**src/rtl/inst_pkg.sv**
```systemverilog
`default_nettype none
// ============================================================================
//  Module      : inst_pkg
//  Description : Shared RV32I encoding definitions for the instruction
//                encoder/loader (and the matching decoder): instruction
//                format enum, base opcodes, canonical NOP and loader states.
//  Revision    : 1.0 - initial release
// ============================================================================
package inst_pkg;

    // Instruction format selector carried on in_type
    typedef enum logic [2:0] {
        INST_R  = 3'd0,
        INST_I  = 3'd1,
        INST_S  = 3'd2,
        INST_SB = 3'd3,
        INST_UJ = 3'd4,
        INST_U  = 3'd5
    } inst_t;

    // RV32I base opcodes
    localparam logic [6:0] OP_R      = 7'b0110011;
    localparam logic [6:0] OP_LOAD   = 7'b0000011;
    localparam logic [6:0] OP_IMM    = 7'b0010011;
    localparam logic [6:0] OP_STORE  = 7'b0100011;
    localparam logic [6:0] OP_BRANCH = 7'b1100011;
    localparam logic [6:0] OP_LUI    = 7'b0110111;
    localparam logic [6:0] OP_JAL    = 7'b1101111;

    // addi x0,x0,0 -- substituted for bundles with an unknown format
    localparam logic [31:0] NOP_WORD = 32'h0000_0013;

    // Loader control states
    typedef enum logic [1:0] {
        ST_IDLE  = 2'd0,
        ST_LOAD  = 2'd1,
        ST_DRAIN = 2'd2,
        ST_DONE  = 2'd3
    } load_state_t;

    // Formats 6 and 7 are not defined
    function automatic logic is_legal_type(input logic [2:0] t);
        return (t <= 3'd5);
    endfunction

endpackage : inst_pkg
`default_nettype wire

```
**src/rtl/inst_fifo.sv**
```systemverilog
`default_nettype none
// ============================================================================
//  Module      : inst_fifo
//  Description : Synchronous FIFO with full/empty flags and a combinational
//                head output. A push is accepted while full when a pop
//                happens in the same cycle.
//  Revision    : 1.0 - initial release
//
//  Parameters  : DEPTH (power of 2, >= 2), WIDTH
//  Ports       : clk, rst      - clock, synchronous active-high reset
//                push_i/wdata_i - write request and data
//                pop_i          - read request (ignored while empty)
//                rdata_o        - current head entry
//                full_o/empty_o - occupancy flags
// ============================================================================
module inst_fifo #(
    parameter int DEPTH = 4,
    parameter int WIDTH = 32
) (
    input  logic             clk,
    input  logic             rst,
    input  logic             push_i,
    input  logic [WIDTH-1:0] wdata_i,
    input  logic             pop_i,
    output logic [WIDTH-1:0] rdata_o,
    output logic             full_o,
    output logic             empty_o
);

    localparam int c_AW = $clog2(DEPTH);

    logic [WIDTH-1:0] r_mem [DEPTH];
    // One extra pointer bit distinguishes full from empty
    logic [c_AW:0]    r_wr_ptr;
    logic [c_AW:0]    r_rd_ptr;

    logic w_full;
    logic w_empty;
    logic w_pop;
    logic w_push;

    assign w_empty = (r_wr_ptr == r_rd_ptr);
    assign w_full  = (r_wr_ptr[c_AW] != r_rd_ptr[c_AW]) &&
                     (r_wr_ptr[c_AW-1:0] == r_rd_ptr[c_AW-1:0]);
    assign w_pop   = pop_i && !w_empty;
    // When full, the slot being written is the head that leaves this cycle
    assign w_push  = push_i && (!w_full || w_pop);

    // Storage carries no reset; validity is tracked by the pointers
    always_ff @(posedge clk) begin
        if (w_push) begin
            r_mem[r_wr_ptr[c_AW-1:0]] <= wdata_i;
        end
    end

    always_ff @(posedge clk) begin
        if (rst) begin
            r_wr_ptr <= '0;
            r_rd_ptr <= '0;
        end else begin
            if (w_push) begin
                r_wr_ptr <= r_wr_ptr + 1'b1;
            end
            if (w_pop) begin
                r_rd_ptr <= r_rd_ptr + 1'b1;
            end
        end
    end

    assign rdata_o = r_mem[r_rd_ptr[c_AW-1:0]];
    assign full_o  = w_full;
    assign empty_o = w_empty;

endmodule : inst_fifo
`default_nettype wire

```
**src/rtl/inst_encoder_loader.sv**
```systemverilog
`default_nettype none
// ============================================================================
//  Module      : inst_encoder_loader
//  Description : RV32I instruction encoder and program loader. Field bundles
//                are packed into 32-bit words, buffered in a FIFO and written
//                sequentially into instruction memory over an acknowledged
//                write port.
//  Revision    : 1.0 - initial release
//
//  Build option: INST_ENC_CHECKSUM_EN - adds checksum[31:0], the running XOR
//                of every acknowledged mem_wdata (cleared by rst and start).
//
//  Parameters  : FIFO_DEPTH, BASE_ADDR, MAX_WORDS
//  Ports       : clk, rst           - clock, synchronous active-high reset
//                start              - begin a load session (IDLE only)
//                in_valid/in_ready  - bundle handshake, in_last ends session
//                in_type..in_imm    - instruction fields
//                mem_we/addr/wdata  - write request, held until mem_ack
//                mem_ack            - memory accepted the write
//                done               - one-cycle session-complete pulse
//                word_count         - words written this session (saturates)
//                err_type/err_align - sticky error flags, cleared by start
// ============================================================================
module inst_encoder_loader
    import inst_pkg::*;
#(
    parameter int          FIFO_DEPTH = 4,
    parameter logic [31:0] BASE_ADDR  = 32'h0000_0000,
    parameter int          MAX_WORDS  = 256
) (
    input  logic                       clk,
    input  logic                       rst,
    input  logic                       start,
    input  logic                       in_valid,
    output logic                       in_ready,
    input  logic                       in_last,
    input  logic [2:0]                 in_type,
    input  logic [6:0]                 in_opcode,
    input  logic [4:0]                 in_rd,
    input  logic [4:0]                 in_rs1,
    input  logic [4:0]                 in_rs2,
    input  logic [2:0]                 in_funct3,
    input  logic [6:0]                 in_funct7,
    input  logic [31:0]                in_imm,
    output logic                       mem_we,
    output logic [31:0]                mem_addr,
    output logic [31:0]                mem_wdata,
    input  logic                       mem_ack,
    output logic                       done,
    output logic [$clog2(MAX_WORDS):0] word_count,
    output logic                       err_type,
    output logic                       err_align
`ifdef INST_ENC_CHECKSUM_EN
    ,
    output logic [31:0]                checksum
`endif
);

    localparam int                c_WCW    = $clog2(MAX_WORDS) + 1;
    localparam int                c_IW     = (MAX_WORDS > 1) ? $clog2(MAX_WORDS) : 1;
    localparam logic [c_WCW-1:0]  c_WC_MAX = c_WCW'(MAX_WORDS);
    localparam logic [c_IW-1:0]   c_IDX_LAST = c_IW'(MAX_WORDS - 1);

    load_state_t r_state;
    load_state_t w_state_d;

    logic [31:0]      r_addr;
    logic [c_IW-1:0]  r_widx;     // write slot within the MAX_WORDS window
    logic [c_WCW-1:0] r_wcount;
    logic             r_err_type;
    logic             r_err_align;

    logic        w_hs;
    logic        w_start;
    logic        w_write;
    logic        w_fifo_full;
    logic        w_fifo_empty;
    logic [31:0] w_fifo_head;
    logic [31:0] w_word;
    logic        w_bad_type;
    logic        w_misalign;

    // ------------------------------------------------------------------
    // Field packing. Bit 0 of SB/UJ offsets has no slot in the encoding,
    // so a set bit is simply dropped and flagged.
    // ------------------------------------------------------------------
    always_comb begin
        w_word     = NOP_WORD;
        w_bad_type = 1'b0;
        w_misalign = 1'b0;
        case (inst_t'(in_type))
            INST_R:  w_word = {in_funct7, in_rs2, in_rs1, in_funct3, in_rd, in_opcode};
            INST_I:  w_word = {in_imm[11:0], in_rs1, in_funct3, in_rd, in_opcode};
            INST_S:  w_word = {in_imm[11:5], in_rs2, in_rs1, in_funct3,
                               in_imm[4:0], in_opcode};
            INST_SB: begin
                w_word     = {in_imm[12], in_imm[10:5], in_rs2, in_rs1, in_funct3,
                              in_imm[4:1], in_imm[11], in_opcode};
                w_misalign = in_imm[0];
            end
            INST_UJ: begin
                w_word     = {in_imm[20], in_imm[10:1], in_imm[11], in_imm[19:12],
                              in_rd, in_opcode};
                w_misalign = in_imm[0];
            end
            INST_U:  w_word = {in_imm[31:12], in_rd, in_opcode};
            default: begin
                w_word     = NOP_WORD;
                w_bad_type = !is_legal_type(in_type);
            end
        endcase
    end

    // ------------------------------------------------------------------
    // Control FSM: next state and handshake outputs
    // ------------------------------------------------------------------
    always_comb begin
        w_state_d = r_state;
        in_ready  = 1'b0;
        done      = 1'b0;
        case (r_state)
            ST_IDLE: begin
                if (start) begin
                    w_state_d = ST_LOAD;
                end
            end
            ST_LOAD: begin
                in_ready = !w_fifo_full;
                if (in_valid && !w_fifo_full && in_last) begin
                    w_state_d = ST_DRAIN;
                end
            end
            ST_DRAIN: begin
                // An empty FIFO means mem_we is low, so nothing is in flight
                if (w_fifo_empty) begin
                    w_state_d = ST_DONE;
                end
            end
            ST_DONE: begin
                done      = 1'b1;
                w_state_d = ST_IDLE;
            end
            default: w_state_d = ST_IDLE;
        endcase
    end

    assign w_hs    = in_valid && in_ready;
    assign w_start = start && (r_state == ST_IDLE);
    assign w_write = mem_we && mem_ack;

    always_ff @(posedge clk) begin
        if (rst) begin
            r_state <= ST_IDLE;
        end else begin
            r_state <= w_state_d;
        end
    end

    // ------------------------------------------------------------------
    // Write pointer, word counter and sticky error flags
    // ------------------------------------------------------------------
    always_ff @(posedge clk) begin
        if (rst) begin
            r_addr      <= BASE_ADDR;
            r_widx      <= '0;
            r_wcount    <= '0;
            r_err_type  <= 1'b0;
            r_err_align <= 1'b0;
        end else if (w_start) begin
            r_addr      <= BASE_ADDR;
            r_widx      <= '0;
            r_wcount    <= '0;
            r_err_type  <= 1'b0;
            r_err_align <= 1'b0;
        end else begin
            if (w_write) begin
                if (r_widx == c_IDX_LAST) begin
                    r_widx <= '0;
                    r_addr <= BASE_ADDR;
                end else begin
                    r_widx <= r_widx + 1'b1;
                    r_addr <= r_addr + 32'd4;
                end
                if (r_wcount != c_WC_MAX) begin
                    r_wcount <= r_wcount + 1'b1;
                end
            end
            if (w_hs && w_bad_type) begin
                r_err_type <= 1'b1;
            end
            if (w_hs && w_misalign) begin
                r_err_align <= 1'b1;
            end
        end
    end

    // ------------------------------------------------------------------
    // Encoded-word buffer
    // ------------------------------------------------------------------
    inst_fifo #(
        .DEPTH (FIFO_DEPTH),
        .WIDTH (32)
    ) u_fifo (
        .clk     (clk),
        .rst     (rst),
        .push_i  (w_hs),
        .wdata_i (w_word),
        .pop_i   (w_write),
        .rdata_o (w_fifo_head),
        .full_o  (w_fifo_full),
        .empty_o (w_fifo_empty)
    );

    assign mem_we     = !w_fifo_empty;
    assign mem_wdata  = w_fifo_head;
    assign mem_addr   = r_addr;
    assign word_count = r_wcount;
    assign err_type   = r_err_type;
    assign err_align  = r_err_align;

`ifdef INST_ENC_CHECKSUM_EN
    logic [31:0] r_csum;

    always_ff @(posedge clk) begin
        if (rst) begin
            r_csum <= '0;
        end else if (w_start) begin
            r_csum <= '0;
        end else if (w_write) begin
            r_csum <= r_csum ^ mem_wdata;
        end
    end

    assign checksum = r_csum;
`else
    // No checksum state in this build
`endif

endmodule : inst_encoder_loader
`default_nettype wire

```
**config.mk**
```make
export PLATFORM = asap7
export DESIGN_NAME = inst_encoder_loader
export DESIGN_NICKNAME = d
export VERILOG_FILES = /design/src/rtl/inst_pkg.sv /design/src/rtl/inst_fifo.sv /design/src/rtl/inst_encoder_loader.sv
export SDC_FILE = /design/constraint.sdc
export NUM_CORES = 1
export LEC_CHECK = 0
export ABC_AREA = 0
export BUFFER_PORTS_ARGS = -buffer_cell BUFx4_ASAP7_75t_R
export CAP_MARGIN = 30
export CORE_MARGIN = 0.75
export CORE_UTILIZATION = 45
export CORNER = BC
export DETAILED_ROUTE_END_ITERATION = 6
export PLACE_DENSITY = 0.64
export SETUP_SLACK_MARGIN = 10.0
export SLEW_MARGIN = 15
export SYNTH_ARGS = -nofsm -noshare
export SYNTH_HDL_FRONTEND = slang
export SYNTH_SLANG_ARGS = --single-unit
```
**constraint.sdc**
```tcl
# times in ps, capacitances in fF
create_clock -name clk -period 270 [get_ports clk]
set_input_delay 54 -clock clk [delete_from_list [all_inputs] [get_ports clk]]
set_output_delay 54 -clock clk [all_outputs]
set_load 2 [all_outputs]
```
==> results of run 1 <==
per-layer routing:
metal / part of all wire [%] / global-route usage (%)
M2: 42 / 23.6
M3: 48 / 19.9
M4: 7.2 / 2.68
M5: 2.8 / 2.41
M6: 0 / 0
M7: 0 / 0
stage by stage:
stage / hold slack, ps / instances / setup slack (ps) / util (%)
finish: 13.7 / 1424 / -7.20 / 54.6
global route: 9.94 / 1424 / -15.5 / 54.6
CTS: 1.00 / 1418 / -8.50 / 54.3
detailed placement: 35.1 / 1364 / 31.7 / 50.6
global placement: 35.1 / 1364 / 33.0 / 50.6
floorplan: 34.1 / 1136 / 57.9 / -
cell families after synthesis:
family | count (synthesis) | share of synthesized area (%)
DFF | 187 | 38.4
xor gates and xnor gates | 28 | 3.19
and+or+nand+nor | 391 | 26.0
other | 1 | 0.0308
AOI/OAI and AO/OA | 321 | 24.1
buffers and inverters | 207 | 8.33
worst min-delay path: cells and delay by family:
family | cells | cell delay (ps)
buf+inv | 2 | 28
simple gates | 1 | 8
worst max path at each step:
stage	to	slack, ps	depth (start not counted)
2_1_floorplan	u_fifo.r_mem[1][23]$_DFFE_PP_	58	7
3_3_place_gp	u_fifo.r_mem[2][8]$_DFFE_PP_	33	5
3_5_place_dp	u_fifo.r_mem[3][5]$_DFFE_PP_	32	6
4_1_cts	mem_wdata[28]	-8	5
5_1_grt	mem_wdata[20]	-16	6
6_report	mem_wdata[20]	-7	6
sequential cells by signal (all words and copies together), names as in the netlist, named ones only:
| name | flops |
|---|---|
| u_fifo.r_wr_ptr | 3 |
| err_align | 1 |
| err_type | 1 |
| word_count | 9 |
| r_widx | 8 |
| mem_addr | 30 |
| u_fifo.r_rd_ptr | 3 |
| r_state | 2 |
| u_fifo.r_mem | 128 |
cell type report:
type                       count  area share (%)
clock buffer                  22            2.96
clock inverter                10            1.23
inverter                     135            3.52
multi-input combinational    740            44.6
sequential                   187            32.2
tap                          130            2.23
tie                            2          0.0515
timing repair buffer         198            13.3
power by group through the flow:
stage | Combinational, mW | Sequential (mW) | Clock [mW]
after floorplan | 0.737 | 1.53 | 0
after detailed placement | 0.999 | 1.54 | 0
final | 1.06 | 1.50 | 1.03
after CTS | 1.05 | 1.50 | 1.03
after global placement | 0.994 | 1.54 | 0
after global routing | 1.11 | 1.51 | 1.07
timing repair:
| action | CTS | global route |
|---|---|---|
| endpoints found under the hold margin | 0 | 1 |
| setup buffers | 13 | 4 |
| gates cloned | 9 | 1 |
| pin swaps | 6 | 6 |
| gates resized for setup | 69 | 15 |
| endpoints found under the setup margin | 34 | 34 |
| hold buffers | 0 | 1 |
synth_stat cells (6+ instances only):
cell / number
AOI22x1: 8
AND2x2: 70
INVx1: 134
AND5x1: 7
AO22x1: 11
AND2x4: 14
AND3x2: 6
OR4x1: 18
AND4x1: 7
AO21x1: 93
XOR2x2: 7
OAI21x1: 13
XNOR2x2: 19
NAND2x1: 128
OR5x1: 15
OR3x1: 29
AOI21x1: 44
NOR2x1: 50
OR2x2: 13
OA211x2: 48
OA21x2: 99
DFFHQNx1: 187
AND3x1: 27
BUFx2: 56
BUFx3: 10
==> flow_summary.ini, run 1 <==
[status]
outcome = complete, but fails checks
violations = negative setup slack

[worst_setup_path]
path_class = register to output port
cp_cell_sequence = BUFx12f -> BUFx16f -> NAND2x2 -> OA211x2 -> AO21x1 -> BUFx4f
r2r-end = mem_addr[17]$_SDFFE_PP0P_
critPathRequiredTime_ps = 216
r2r_start = r_widx[0]$_SDFFE_PP0P_
end_kind = output port
critPathBufInv = 3
critPathArrivalTime_ps = 223
r2r_setup_slack_ps = 27
reg2regPathDepth = 6
slowest_delay_ps = 54
critical-path-top-delay-family = flip-flops
cp-start-kind = register
critPathSlowestCell = DFFHQNx3
path_max_fanout = 8

[floorplanning]
dieWidth_um = 19.3
core_um2 = 311
start_util_pct = 45.6
die_y_um = 19.3
ios = 151
die_area_um2 = 371
num_rows = 65

[power_and_ir_drop]
comb_power_share_pct = 29.5
cellPowerDensity_nw_per_um2 = 21100
ir_drop_mv = 6.19
p_switching_mw = 1.03
power.leakage_nw = 120
seq_power_share_pct = 41.9
swShare_pct = 28.7
finalPower_mw = 3.58
p_int_mw = 2.56
p_clk_share_pct = 28.6

[synthesis]
ys_seq_area_share_pct = 38.4
synth.top_cell.area_share_pct = 38.4
netlist_instances = 1135
synth_ff_type = DFFHQNx1
syn_area_um2 = 142
synthDistinctLibCells = 36
ys_warn_count = 1
syn_avg_cell_area_um2 = 0.125
yosys.area.top_type = DFFHQNx1
synth-async-reset-ratio_pct = 0
yosys-top-cells-area = DFFHQNx1, NAND2x1, OA21x2
synth_seq_cells = 187

[timing]
max_freq_mhz = 3610
finalClockSkew_ps = 6.38
finalMaxSlewViolations = 0
slew_headroom_pct = 64.4
period_minus_slack_ps = 277
layout_setup_ws_ps = -7.20
rsz0062_at_grt = yes
final-setup-viol-count = 29
finalHoldViolCount = 0
setup_tns_ps = -116
finalCritPeriodShare_pct = 103
tightest_slew_ps = 114

[cts]
clk_latency_ps = 66
cts_sinks = 187
numCtsBuffers = 17
cts_tree = done
cts_buffer_depth = 2
clockRootBuffer = BUFx4
clkSlewWorstSetupHoldPaths_ps = 16
h-tree-depth = 4

[detailed_routing]
routed_wl_um = 3020
firstDrtPassIters = 4
dr_wl_m4_um = 216
wl_per_cell_um = 2.12
post-route-drc-count = 0
m3WireLength_um = 1450
vias = 10100
detail-route-antenna-nets = 0
via_per_inst = 7.09
drt_iter0_drc = 166
wl_m2_um = 1260

[global_route]
grt-ovfl-total = 0
grt_start_max_net_pins = 47
track_usage_pct = 9.98
grt_pass1_vias = 9324
grt_first_pass_wirelength_um = 4670

[place]
placed_area_um2 = 157
port_buffers = 148
dp_hpwl_um = 2020
gp_congestion = 0.534

[hold_path]
holdPathEnd = r_state[0]$_SDFFE_PP0P_
min_from = rst
min_path_cells = 3
hp-class = input port to register

[final_layout]
nNetsFinal = 1354
drive_above_1_share_pct = 40.3
multi_input_area_um2 = 75.7
syn2layout_area_growth_pct = 19.7
register_area_um2 = 54.6
fillers = 1691
final_area_um2 = 170
mostFrequentLayoutCell = DFFHQNx1
layout_common_cells = DFFHQNx1, INVx1, NAND2x1
n_antenna_cell = 0

[flow_run]
cap_violations = 0
Power figures use the tool's default switching activity.
==> inputs of run 2 (changes only) <==
--- a/config.mk
+++ b/config.mk
@@ -9,11 +9,12 @@
 export BUFFER_PORTS_ARGS = -buffer_cell BUFx4_ASAP7_75t_R
 export CAP_MARGIN = 30
 export CORE_MARGIN = 0.75
-export CORE_UTILIZATION = 45
+export CORE_UTILIZATION = 58
 export CORNER = BC
 export DETAILED_ROUTE_END_ITERATION = 6
-export PLACE_DENSITY = 0.64
+export PLACE_DENSITY = 0.79
 export SETUP_SLACK_MARGIN = 10.0
+export SKIP_CTS_REPAIR_TIMING = 1
 export SLEW_MARGIN = 15
 export SYNTH_ARGS = -nofsm -noshare
 export SYNTH_HDL_FRONTEND = slang
==> run 2 against run 1 <==
  * The flow still finishes with violations (negative setup slack)
  * Power decreased by 0.73%
  * Design area decreased by 0.64%
  * Sequential power about the same
  * Combinational power about the same
  * Critical path type unchanged
  * Clock-buffer cell count unchanged
  * Non-clock buffer count decreased by 1
  * Global-route usage increased by 1.3 points
  * Clock power about the same
  * Utilization increased by 16 points
  * Register-to-register slack about the same
  * Critical path depth unchanged
==> flow_summary.ini, run 2 (same netlist as run 1, synthesis figures left out) <==
[status]
outcome = complete, but fails checks
violations = negative setup slack

[floorplanning]
die_y_um = 17.1
start_util_pct = 59.1
die_area_um2 = 294
dieWidth_um = 17.1
ios = 151
core_um2 = 240
num_rows = 57

[worst_setup_path]
r2r_start = u_fifo.r_wr_ptr[1]$_SDFFE_PP0P_
critPathArrivalTime_ps = 226
cp_cell_sequence = BUFx4f -> BUFx12f -> NAND2x1 -> OA211x2 -> AO21x1 -> BUFx4
end_kind = output port
r2r_setup_slack_ps = 28
critPathSlowestCell = DFFHQNx3
slowest_delay_ps = 53
critical-path-top-delay-family = flip-flops
critPathRequiredTime_ps = 216
r2r-end = u_fifo.r_mem[3][14]$_DFFE_PP_
critPathBufInv = 3
path_class = register to output port
cp-start-kind = register
crit_cells = 6
reg2regPathDepth = 7
setup.worst_path.end = mem_wdata[18]
path_max_fanout = 25

[hold_path]
min_from = rst
hp-class = input port to register

[final_layout]
layout_common_cells = DFFHQNx1, INVx1, NAND2x1
n_antenna_cell = 0
nNetsFinal = 1353
drive_above_1_share_pct = 40.1
syn2layout_area_growth_pct = 18.9
final_area_um2 = 169
final_util_pct = 70.3
fillers = 1268
stdcell_count = 1407
largest_reg_flops = 128
mostFrequentLayoutCell = DFFHQNx1

[detailed_routing]
post-route-drc-count = 0
routed_wl_um = 2870
firstDrtPassIters = 3
wl_m2_um = 1110
wl_per_cell_um = 2.04
m3WireLength_um = 1410
via_per_inst = 7.23
detail-route-antenna-nets = 0
dr_wl_m4_um = 252
vias = 10200
drt_iter0_drc = 270

[power_and_ir_drop]
comb_power_share_pct = 29.5
power.leakage_nw = 118
ir_drop_mv = 8.11
p_switching_mw = 1.02
cellPowerDensity_nw_per_um2 = 21100
swShare_pct = 28.6
p_int_mw = 2.54
p_clk_share_pct = 28.3
seq_power_share_pct = 42.2

[global_route]
grt_first_pass_wirelength_um = 4400
grt-ovfl-total = 0
grt_start_max_net_pins = 57
track_usage_pct = 11.3
grt_pass1_vias = 9326

[flow_run]
cap_violations = 0

[place]
dp_hpwl_um = 1970
gp_congestion = 0.570
placed_area_um2 = 157
port_buffers = 148
place_ws_ps = 34.9
placed_cells = 1349

[timing]
rsz0062_at_grt = yes
tightest_slew_ps = 105
slew_headroom_pct = 67.2
final-setup-viol-count = 31
period_minus_slack_ps = 280
finalCritPeriodShare_pct = 104
finalClockSkew_ps = 5.34
layout_setup_ws_ps = -9.54
fin_hold_ws_ps = 3.11
finalMaxSlewViolations = 0
max_freq_mhz = 3580
finalHoldViolCount = 0

[cts]
clkSlewWorstSetupHoldPaths_ps = 16
clk_latency_ps = 64
numCtsBuffers = 17
cts_tree = done
h-tree-depth = 4
cts_buffer_depth = 2
clockRootBuffer = BUFx4
cts_sinks = 187
## run 2: cell count changes in the layout (fill, tap and decap cells not counted), moves of 2 or more
cell       previous run  this run
BUFx3                24        27
BUFx4               115       122
BUFx4f               38        32
BUFx12f               9         6
INVx8                 2         0
CKINVDCx8             0         2
## run 2: power by group through the flow
stage | Clock [mW] | Sequential [mW] | Combinational, mW
final | 1.01 | 1.50 | 1.05
after global placement | 0 | 1.54 | 0.987
after global routing | 1.04 | 1.51 | 1.10
after CTS | 1.01 | 1.51 | 0.996
after floorplan | 0 | 1.53 | 0.737
after detailed placement | 0 | 1.54 | 0.993
## run 2: final cells by class
class | instances | area, µm² | area share [%]
Timing Repair Buffer | 197 | 21.9 | 12.9
Tie cell | 2 | 0.0875 | 0.0518
Clock buffer | 22 | 4.91 | 2.91
Sequential cell | 187 | 54.6 | 32.4
Inverter | 135 | 5.99 | 3.55
Clock inverter | 10 | 2.43 | 1.44
Multi-Input combinational cell | 740 | 75.6 | 44.8
Tap cell | 114 | 3.32 | 1.97
## run 2: routing by layer
metal	global-route usage [%]	vias up	part of all wire (%)
M1	-	4076	-
M2	26.4	5457	39
M3	22.5	523	49
M4	2.88	106	8.8
M5	3.22	5	3.3
M6	0	0	0
M7	0	-	0
## run 2: worst min-delay path by stage
stage                     cells past startpoint                      end
after global routing                          2  r_state[0]$_SDFFE_PP0P_
after global placement                        1   r_widx[7]$_SDFFE_PP0P_
after detailed placement                      1   r_widx[7]$_SDFFE_PP0P_
after CTS                                     2  r_state[0]$_SDFFE_PP0P_
final                                         2  r_state[0]$_SDFFE_PP0P_
after floorplan                               1   r_widx[7]$_SDFFE_PP0P_
## run 2: stage by stage
| stage | setup TNS [ps] | power [mW] |
|---|---|---|
| after floorplan | 0 | 2.27 |
| after global placement | 0 | 2.53 |
| after detailed placement | 0 | 2.53 |
| after CTS | -510 | 3.51 |
| after global routing | -325 | 3.65 |
| final | -130 | 3.56 |
## run 2: worst register-to-register path, stage by stage, from the launching register on
cell      delay (ps)
DFFHQNx2          53
XOR2x2            28
OR3x2             31
BUFx3             17
AND5x2            22
BUFx3             26
NAND2x1           38
OA21x2            18
